==> src/rtl/alu_result_bcd_converter.sv <==
// Sequential double-dabble converter: turns the ALU result Z into sign + packed BCD.
// One bit per clock, with a valid/ready handshake on each side.
module alu_result_bcd_converter #(
  parameter int unsigned IN_WIDTH = 16,
  parameter int unsigned DIGITS   = 5
) (
  input  logic                  clk,
  input  logic                  rst,
  input  logic                  in_valid,
  output logic                  in_ready,
  input  logic [IN_WIDTH-1:0]   in_data,
  input  logic                  in_signed,
  output logic                  out_valid,
  input  logic                  out_ready,
  output logic [DIGITS*4-1:0]   out_bcd,
  output logic                  out_neg,
  output logic                  busy
);

  localparam int unsigned BcdW  = DIGITS * 4;
  localparam int unsigned WorkW = BcdW + IN_WIDTH;
  localparam int unsigned CntW  = $clog2(IN_WIDTH + 1);

  typedef enum logic [1:0] {StIdle, StShift, StDone} state_e;

  state_e            state_q, state_d;
  logic [WorkW-1:0]  work_q, work_d;
  logic [CntW-1:0]   cnt_q, cnt_d;
  logic              neg_q, neg_d;
  logic [BcdW-1:0]   out_bcd_q, out_bcd_d;
  logic              out_neg_q, out_neg_d;
  logic              out_valid_q, out_valid_d;

  logic              is_neg;
  logic [IN_WIDTH-1:0] mag;
  logic [WorkW-1:0]  adj;
  logic [WorkW-1:0]  shifted;

  // Negating 0x8000 yields 0x8000, which read unsigned is the wanted 32768.
  assign is_neg = in_signed & in_data[IN_WIDTH-1];
  assign mag    = is_neg ? -in_data : in_data;

  always_comb begin
    adj = work_q;
    for (int i = 0; i < int'(DIGITS); i++) begin
      if (adj[IN_WIDTH+4*i +: 4] >= 4'd5) begin
        adj[IN_WIDTH+4*i +: 4] = adj[IN_WIDTH+4*i +: 4] + 4'd3;
      end
    end
    shifted = {adj[WorkW-2:0], 1'b0};
  end

  always_comb begin
    state_d     = state_q;
    work_d      = work_q;
    cnt_d       = cnt_q;
    neg_d       = neg_q;
    out_bcd_d   = out_bcd_q;
    out_neg_d   = out_neg_q;
    out_valid_d = out_valid_q;
    unique case (state_q)
      StIdle: begin
        if (in_valid) begin
          work_d  = {{BcdW{1'b0}}, mag};
          neg_d   = is_neg;
          cnt_d   = CntW'(IN_WIDTH);
          state_d = StShift;
        end
      end
      StShift: begin
        work_d = shifted;
        cnt_d  = cnt_q - CntW'(1);
        if (cnt_q == CntW'(1)) begin
          out_bcd_d   = shifted[WorkW-1 -: BcdW];
          out_neg_d   = neg_q;
          out_valid_d = 1'b1;
          state_d     = StDone;
        end
      end
      StDone: begin
        if (out_ready) begin
          out_valid_d = 1'b0;
          state_d     = StIdle;
        end
      end
      default: state_d = StIdle;
    endcase
  end

  always_ff @(posedge clk) begin
    if (rst) begin
      state_q     <= StIdle;
      work_q      <= '0;
      cnt_q       <= '0;
      neg_q       <= 1'b0;
      out_bcd_q   <= '0;
      out_neg_q   <= 1'b0;
      out_valid_q <= 1'b0;
    end else begin
      state_q     <= state_d;
      work_q      <= work_d;
      cnt_q       <= cnt_d;
      neg_q       <= neg_d;
      out_bcd_q   <= out_bcd_d;
      out_neg_q   <= out_neg_d;
      out_valid_q <= out_valid_d;
    end
  end

  assign in_ready  = (state_q == StIdle) && !rst;
  assign busy      = (state_q == StShift);
  assign out_valid = out_valid_q;
  assign out_bcd   = out_bcd_q;
  assign out_neg   = out_neg_q;

endmodule

==> config.mk <==
export PLATFORM = ihp-sg13g2
export DESIGN_NAME = alu_result_bcd_converter
export DESIGN_NICKNAME = d
export VERILOG_FILES = /design/src/rtl/alu_result_bcd_converter.sv
export SDC_FILE = /design/constraint.sdc
export NUM_CORES = 1
export LEC_CHECK = 0
export ABC_AREA = 1
export BUFFER_PORTS_ARGS = -buffer_cell sg13g2_buf_1
export CAP_MARGIN = 20
export CORE_MARGIN = 22
export CORE_UTILIZATION = 49
export CTS_CLUSTER_DIAMETER = 40
export DETAILED_ROUTE_END_ITERATION = 10
export PLACE_DENSITY = 0.73
export SLEW_MARGIN = 20
export SYNTH_ARGS = -nofsm -noshare
export SYNTH_HDL_FRONTEND = slang
export SYNTH_SLANG_ARGS = --single-unit
==> constraint.sdc <==
create_clock -name clk -period 1.7 [get_ports clk]
set_input_delay 0.51 -clock clk [delete_from_list [all_inputs] [get_ports clk]]
set_output_delay 0.51 -clock clk [all_outputs]
set_load 0.1 [all_outputs]
After elaboration in Yosys (flattened, before gate mapping)
Cells that the tools add are included.

Bits in read-only memories: 0. Latch bits: 0. Input bits: 21. Flip-flop bits (word level): 66. Memory bits (writable): 0. Output and inout bits: 24. Memories: 0.

Bitwise logic cells: 1. Magnitude comparators: 5. Multiplexer cells: 17. Shift operators: 0. Equal/unequal tests: 6. $mul: 0. Div/mod/pow operators: 0. Reductions and logical operators: 10. $add $sub $neg: 7.

Operators with widths (count): one-hot mux 36 bit (2 select lines) (1); 2-to-1 mux 36 bit (1); >= comparator 4 x 3 -> 1 bit, second input constant (5); adder 4 x 2 -> 4 bit, second input constant (4); 2-to-1 mux 16 bit (1); 2-to-1 mux 4 bit (4); negation 16 bit (1); one-hot mux 5 bit (2 select lines) (1); 2-to-1 mux 2 bit (3); one-hot mux 2 bit (3 select lines) (1); AND reduction 2 bit (3); AND reduction 3 bit (2); == test 5 x 1 -> 1 bit, second input constant (1); 2-to-1 mux 5 bit (1); subtractor 5 x 1 -> 5 bit, second input constant (1); inequality test 2 bit, second input constant (2); nonzero test 2 bit (2); adder 3 x 2 -> 3 bit, second input constant (1); 2-to-1 mux 3 bit (1); == test 2 x 1 -> 1 bit, second input constant (1); == test 2 bit, second input constant (1); logical NOT 2 bit (1); 2-to-1 mux 1 bit (2); inequality test 2 x 1 -> 1 bit, second input constant (1); other kinds (4) (4).

Depth between registers and ports, before layout
Gate-level depths: netlist of the first run.

Word-level depth: 4. Depth in mapped cells: 11.

Worst setup path after synthesis of the first run
No wires, ideal clock.

Path type: input to output. From: input rst. To: output in_ready. Required time: 1.190 ns. Data arrival time: 1.559 ns. Slack: -0.369 ns. Path buffers: 1. Stages: 2. Cells stage by stage: buf_1 -> nor3_1.

Word-level cells in the longest chain between the ends: 2.

Ends and longest elaborated chain: start, declared (RTL line 8) `input logic rst,`; logical NOT 1 bit (RTL line 110) `assign in_ready = (state_q == StIdle) && !rst;`; logical AND 1 bit (RTL line 110); end, declared (RTL line 10) `output logic in_ready,`.

Every way passes these cells.

Final worst setup path of the first run
From: register state_q[0]. To: output busy.

Word-level cells in the longest chain between the ends: 1.

Ends and longest elaborated chain: start, declared (RTL line 26) `state_e state_q, state_d;`; start signal, assigned (RTL line 92) `state_q <= StIdle;`; start signal, assigned (RTL line 100) `state_q <= state_d;`; == test 2 x 1 -> 1 bit (RTL line 111) `assign busy = (state_q == StShift);`; end, declared (RTL line 17) `output logic busy`.

Every way passes these cells.

==> flow_summary.ini, run 1 <==
[timing]
slew_headroom = 0.827
rsz0062_at_grt = no
finalHoldViolCount = 0
period_minus_slack_ps = 1590
hold_ws_ps = 285
min_period_over_period = 0.936
tightest_slew_ps = 433
slew_violations = 0
clock.fmax_mhz = 629
clock_skew_ps = 5.16
setup_viol = 0
drv_fanout = 1

[routing]
wl_metal2_um = 6350
viasPerCell = 5.37
first_iter_violations = 153
wirelength_um = 11500
drcViolationCount = 0
wl_per_cell_um = 19.8
antenna_left = 0
routed-via-count = 3131
wl_metal3_um = 4900
drtPass1Iterations = 4
metal4_length_um = 277

[clocking]
h-tree-depth = 4
clock-sinks = 66
cts-root-buf = buf_4
cts_buffer_depth = 2
path_clk_slew_ps = 30
clock_latency_ps = 330
cts_made_buffers = 17
cts_tree = built
holdBufCountCts = 0
postCtsSetupRepairBufs = 0

[placed_design]
place_inst = 552
gp_congestion = 0.510
place_hpwl_um = 9010
portBuffers = 44

[critical_path]
max_stage_delay_ps = 240
slowest_stage = dfrbpq_2
endpoint_kind = primary output
reg2reg_from = state_q[0]
r2r_setup_slack_ps = 380
required_ps = 1190
crit_fanout = 7
crit_path_end = busy
worstPathArrival_ps = 1080
startpoint = state_q[0]
r2r_cells = 9
crit_path_start_kind = register
rr_endpoint = work_q[19]
worstSetupPathType = register to primary output
crit_chain = inv_2 > nor2_1 > buf_2 > buf_4

[pwr]
leakagePower_nw = 316
peakVddDrop_uv = 6330
power.density_mw_per_mm2 = 489
power_mw = 3.79

[logic_synthesis]
ys.flop_type = dfrbpq_1
syn_area_mm2 = 0.00625
ys_types = 20
synth_area_leaders = dfrbpq_1, a21oi_1, nand2_1, o21ai_1, inv_1
ys_ff_latch = 66
synthTopCellsByCount = a21oi_1, dfrbpq_1, nand2_1
synth_cells = 417
syn_area_per_cell_um2 = 15.0
synth_top_area_cell = dfrbpq_1
yosys.area.top_type_share = 0.517
yosys_warnings = 1
ys_seq_area_frac = 0.517
yosysMostFrequentCell = a21oi_1

[cells_and_area]
postLayoutCoreUtil = 0.627
syn2layout_area_growth_pct = 24.2
layout-drive-gt1-share = 0.0515
final_cells = 583
final_nets = 592
antenna_cells = 0

[status]
violations = max-fanout violations
outcome = finished, violations left

[floorplan]
num_io_pins = 45
core_area_mm2 = 0.0124
die_w_um = 157
row_count = 29
initial_core_util = 0.505
taps = 0
die_height_um = 157
die_area_mm2 = 0.0246

[global_route]
grt_pass1_vias = 3108
grt_pass1_wl_um = 18400
antenna_found_initial = 0
grt_usage = 0.0662
grt_max_degree = 17
gr-total-overflow = 0

[min_path]
whs_path_depth = 2
hp-class = register to register

[run]
maxCapViolCount = 0
cell usage in the layout, fill, tap and decap left out, types with 2 or more instances in the layout:
cell and count:
nand2_1 59, nand4_1 2, tiehi 66, a21o_1 11, o21ai_1 46, buf_8 18, nand3_1 11, buf_1 86
nor3_2 3, a21oi_1 76, nor2_2 2, inv_1 59, buf_2 2, dfrbpq_1 65, buf_4 3, xnor2_1 9
nand2b_1 13, a22oi_1 8, nor2_1 27, xor2_1 12
worst min path at each step:
stage	from	end	slack [ps]
2_1_floorplan	neg_q	out_neg	270
3_3_place_gp	out_bcd[8]	out_bcd[8]	270
3_5_place_dp	out_bcd[8]	out_bcd[8]	280
4_1_cts	out_bcd[8]	out_bcd[8]	290
5_1_grt	out_bcd[11]	out_bcd[11]	310
6_report	out_bcd[3]	out_bcd[3]	280
report_power, final:
part / switching, mW / internal (mW)
Combinational: 0.259 / 0.112
Sequential: 0.0302 / 2.20
Clock: 0.458 / 0.733
Total: 0.748 / 3.04
area by class of cell:
type                       count  area (um2)
fill                         688        4610
sequential                    66        3240
timing repair buffer          92         719
multi-input combinational    282        2610
clock inverter                14        76.2
clock buffer                  17         392
inverter                      46         252
tie                           66         479
state kept, by name, summed over array words and instances, names as in the netlist:
register	cells
cnt_q	5
neg_q	1
out_bcd	20
out_neg	1
out_valid	1
state_q	2
work_q	36
through the flow:
stage	TNS [ps]	area, um2	worst slack (ps)
floorplan	0	6730	61.6
detailed placement	-85.2	7290	-36.7
global route	0	7760	25.6
global placement	-6.45	7290	-6.45
finish	0	7760	109
CTS	0	7760	3.76
critical path, delay by kind of cell, from the launching register on:
| kind | cells | cell delay [ps] |
|---|---|---|
| DFF | 1 | 240 |
| and+or+nand+nor | 1 | 80 |
| buffers and inverters | 3 | 420 |
kinds of logic (layout without fill, tap and decap cells):
logic type | after synthesis | count (layout) | share of synthesized area
simple gates | 120 | 120 | 0.154
other cells | 1 | 66 | 0.00116
buf+inv | 68 | 169 | 0.0656
xor+xnor | 21 | 21 | 0.0488
compound gates | 141 | 141 | 0.213
flops | 66 | 66 | 0.517
routing by layer:
layer | share of wire | track usage | up-vias
Metal5 | 0 | 0 | -
Metal1 | - | - | 1688
Metal4 | 0.024 | 0 | 0
Metal2 | 0.55 | 0.171 | 1379
Metal3 | 0.42 | 0.102 | 64
timing repair:
action | 4_1_cts | 5_1_grt
hold endpoints to repair | 0 | 0
endpoints found under the setup margin | 1 | 1
resized for setup | 1 | 1
Note: power is estimated with default switching activity, not from simulation.
==> inputs of run 2 (changes only) <==
clock period = 2 ns   (was 1.7 ns; I/O delays follow)
==> run 2 against run 1 <==
The run still ends with max-fanout violations unresolved; via count down 1.3%; cell count down 2.1%; final area down 1.6%; global-route usage up 0.091 points; power down 16%; critical path depth down 1; critical path type unchanged.
==> flow_summary.ini, run 2 (synthesis gave the netlist of run 1 again) <==
[status]
outcome = finished, violations left
violations = max-fanout violations

[cells_and_area]
largest_register_ffs = 36
largest-register = work_q
final_nets = 580
fin_area_mm2 = 0.00763
final_common_cell = a21oi_1
postLayoutCoreUtil = 0.617
final_cells = 571
syn2layout_area_growth_pct = 22.1
final_cell_mix = a21oi_1, buf_1, dfrbpq_1, tiehi, inv_1
fillCellCount = 671
layout-drive-gt1-share = 0.0473
antenna_cells = 0

[critical_path]
crit_path_start_kind = register
required_ps = 1400
slowest_stage = buf_2
max_stage_delay_ps = 280
crit_chain = inv_1 > nor2_1 > buf_2
worstPathBufferInverterCount = 2
cpLargestDelayFamily = buffers and inverters
crit_fanout = 7
worstPathArrival_ps = 1270
worstSetupPathType = register to primary output
endpoint_kind = primary output

[placed_design]
portBuffers = 44
gp_congestion = 0.512
place_inst = 540
place_hpwl_um = 9050
placed_area_mm2 = 0.00716

[routing]
wl_per_cell_um = 20.2
drtPass1Iterations = 4
wirelength_um = 11500
viasPerCell = 5.41
routed-via-count = 3090
first_iter_violations = 164
drcViolationCount = 0
antenna_left = 0

[clocking]
cts_buffer_depth = 2
cts-root-buf = buf_4
path_clk_slew_ps = 30
holdBufCountCts = 0
cts_made_buffers = 17
postCtsSetupRepairBufs = 0
clock-sinks = 66
clock_latency_ps = 330
cts_tree = built
h-tree-depth = 4
cts_resized = 0

[global_route]
grt_max_degree = 17
grt_usage = 0.0671
antenna_found_initial = 0
gr-total-overflow = 0
grt_pass1_wl_um = 18600
grt_pass1_vias = 3080

[floorplan]
die_height_um = 157
taps = 0
die_w_um = 157
core_area_mm2 = 0.0124
row_count = 29
die_area_mm2 = 0.0246
initial_core_util = 0.505
num_io_pins = 45

[run]
maxCapViolCount = 0

[timing]
period_minus_slack_ps = 1870
clock_skew_ps = 5.42
slew_headroom = 0.827
drv_fanout = 1
clock.fmax_mhz = 536
rsz0062_at_grt = no
setup_viol = 0
finalHoldViolCount = 0
slew_violations = 0
min_period_over_period = 0.933
tightest_slew_ps = 433

[pwr]
power.density_mw_per_mm2 = 420
leakagePower_nw = 326
power_mw = 3.20
peakVddDrop_uv = 4190

[min_path]
hp-class = register to register
-- run 2: cell types whose count changed in the layout (fill, tap and decap cells not counted) --
cell,previous run,this run
dfrbpq_2,1,0
inv_1,59,60
dfrbpq_1,65,66
inv_2,1,0
buf_8,18,16
buf_4,3,2
buf_1,86,75
buf_2,2,4
-- run 2: worst paths after layout --
kind | from | endpoint | slack, ps | cells past startpoint
max | state_q[0] | busy | 130 | 3
min | out_bcd[15] | out_bcd[15] | 280 | 2
max reg2reg | state_q[0] | out_bcd[9] | 370 | 8
min reg2reg | out_bcd[15] | out_bcd[15] | 280 | 2
-- run 2: cell type report --
| type | instances | area [um2] | share of cell area |
|---|---|---|---|
| clock buffer | 17 | 392 | 0.0514 |
| multi-input combinational | 282 | 2610 | 0.341 |
| sequential | 66 | 3230 | 0.424 |
| tie | 66 | 479 | 0.0628 |
| clock inverter | 14 | 76.2 | 0.00999 |
| timing repair buffer | 80 | 595 | 0.0780 |
| inverter | 46 | 250 | 0.0328 |
-- run 2: where the power goes --
part	internal, mW	switching (mW)
Clock	0.623	0.382
Sequential	1.87	0.0256
Combinational	0.0859	0.218
Total	2.58	0.626
-- run 2: stage by stage --
stage | setup slack (ps) | setup TNS (ps) | hold WS (ps)
4_1_cts | 108 | 0 | 288
3_3_place_gp | 23.4 | 0 | 274
3_5_place_dp | -75.7 | -153 | 278
5_1_grt | 8.19 | 0 | 308
6_report | 135 | 0 | 282
2_1_floorplan | 182 | 0 | 267
-- run 2: worst register-to-register path, delay by kind of cell, from the launching register on --
family          cells  stage delay (ps)
compound gates      2              170
buf+inv             4              710
flops               1              270
simple gates        2              350
-- run 2: metal layers --
metal   global-route usage  wire, um  share of wire
Metal5                   0        18         0.0016
Metal4            0.000951       500          0.043
Metal3               0.102      4960           0.43
Metal2               0.175      6060           0.53
==> inputs of run 3 (changes only) <==
clock period = 2.1 ns   (was 2 ns; I/O delays follow)
==> run 3 against run 2 <==
The run still ends with max-fanout violations unresolved; final area increased by 0.21%; worst setup slack improved by 120 ps; count of clock-buffer cells in the layout unchanged; utilization increased by 0.13 points; via count decreased by 0.65%; combinational power decreased by 5%; global-route usage decreased by 0.074 points; register-to-register slack improved by 210 ps; die area unchanged; flip-flop and latch count unchanged.
==> flow_summary.ini, run 3 (synthesis gave the netlist of run 1 again) <==
[status]
outcome = finished, violations left
violations = max-fanout violations

[floorplan]
die_area_mm2 = 0.0246
num_io_pins = 45
die_height_um = 157
row_count = 29
taps = 0
initial_core_util = 0.505
die_w_um = 157
core_area_mm2 = 0.0124

[global_route]
grt_pass1_vias = 3144
grt_max_degree = 17
grt_pass1_wl_um = 18600
gr-total-overflow = 0
grt_usage = 0.0664
antenna_found_initial = 0

[critical_path]
r2r_setup_slack_ps = 580
endpoint_kind = primary output
rr_endpoint = work_q[22]
crit_path_start_kind = register
r2r_cells = 9
required_ps = 1470
reg2reg_from = state_q[0]
crit_fanout = 7
worstPathArrival_ps = 1210
worstSetupPathType = register to primary output

[pwr]
leakagePower_nw = 328
power_mw = 3.05
peakVddDrop_uv = 7770
power.density_mw_per_mm2 = 399

[cells_and_area]
antenna_cells = 0
postLayoutCoreUtil = 0.618
largest-register = work_q
final_nets = 581
syn2layout_area_growth_pct = 22.4
final_cell_mix = a21oi_1, buf_1, dfrbpq_1, tiehi, inv_1
largest_register_ffs = 36
final_common_cell = a21oi_1
layout-drive-gt1-share = 0.0507
fin_area_mm2 = 0.00765

[clocking]
cts_made_buffers = 17
cts_tree = built
holdBufCountCts = 0
h-tree-depth = 4
path_clk_slew_ps = 30
cts_resized = 0
cts_buffer_depth = 2
postCtsSetupRepairBufs = 0
clock-sinks = 66
cts-root-buf = buf_4
clock_latency_ps = 330

[timing]
setup_tns_ps = 0
period_minus_slack_ps = 1840
slew_violations = 0
clock.fmax_mhz = 543
setup_viol = 0
finalHoldViolCount = 0
worst_slack_ps = 260
min_period_over_period = 0.876
slew_headroom = 0.828
rsz0062_at_grt = no
clock_skew_ps = 4.55
tightest_slew_ps = 430
drv_fanout = 1

[placed_design]
post-place-ws_ps = 58.3
placed_area_mm2 = 0.00718
place_hpwl_um = 8950
gp_congestion = 0.513
portBuffers = 44

[routing]
antenna_left = 0
routed-via-count = 3070
wl_per_cell_um = 19.9
drcViolationCount = 0
drtPass1Iterations = 4
first_iter_violations = 220
wirelength_um = 11400
viasPerCell = 5.37

[min_path]
min-delay-start = out_bcd[12]
whs_path_depth = 2
hp-class = register to register
whs_endpoint = out_bcd[12]

[run]
maxCapViolCount = 0
[run 3: final cells by class]
cell class / instances / area, um2
Inverter: 46 / 250
Clock buffer: 17 / 392
Tie cell: 66 / 479
Sequential cell: 66 / 3230
Multi-Input combinational cell: 282 / 2610
Fill cell: 654 / 4720
Timing Repair Buffer: 81 / 611
Clock inverter: 14 / 76.2
[run 3: layer usage]
| layer | vias to the layer above | track usage | wire, um |
|---|---|---|---|
| Metal1 | 1663 | - | - |
| Metal2 | 1362 | 0.176 | 6290 |
| Metal3 | 45 | 0.0994 | 4900 |
| Metal4 | 0 | 0 | 208 |
| Metal5 | - | 0 | 0 |
[run 3: how the worst max path moves through the flow]
stage,from,endpoint,slack [ps]
CTS,state_q[0],busy,210
detailed placement,in_data[0],work_q[15],60
global route,state_q[0],busy,130
finish,state_q[0],busy,260
floorplan,rst,in_ready,220
global placement,in_data[0],work_q[15],140
[run 3: metrics by stage]
step	instances	hold slack [ps]
after floorplan	482	267
after global placement	541	275
after detailed placement	541	277
after CTS	572	287
after global routing	572	306
final	572	282
[run 3: worst max-delay path: stages (launching register included)]
cell and delay, ps:
dfrbpq_1 270, inv_1 170, nor2_1 170, buf_2 270
[run 3: where the power goes]
part	switching, mW	internal [mW]
clock network	0.368	0.593
logic	0.206	0.0831
registers	0.0249	1.78
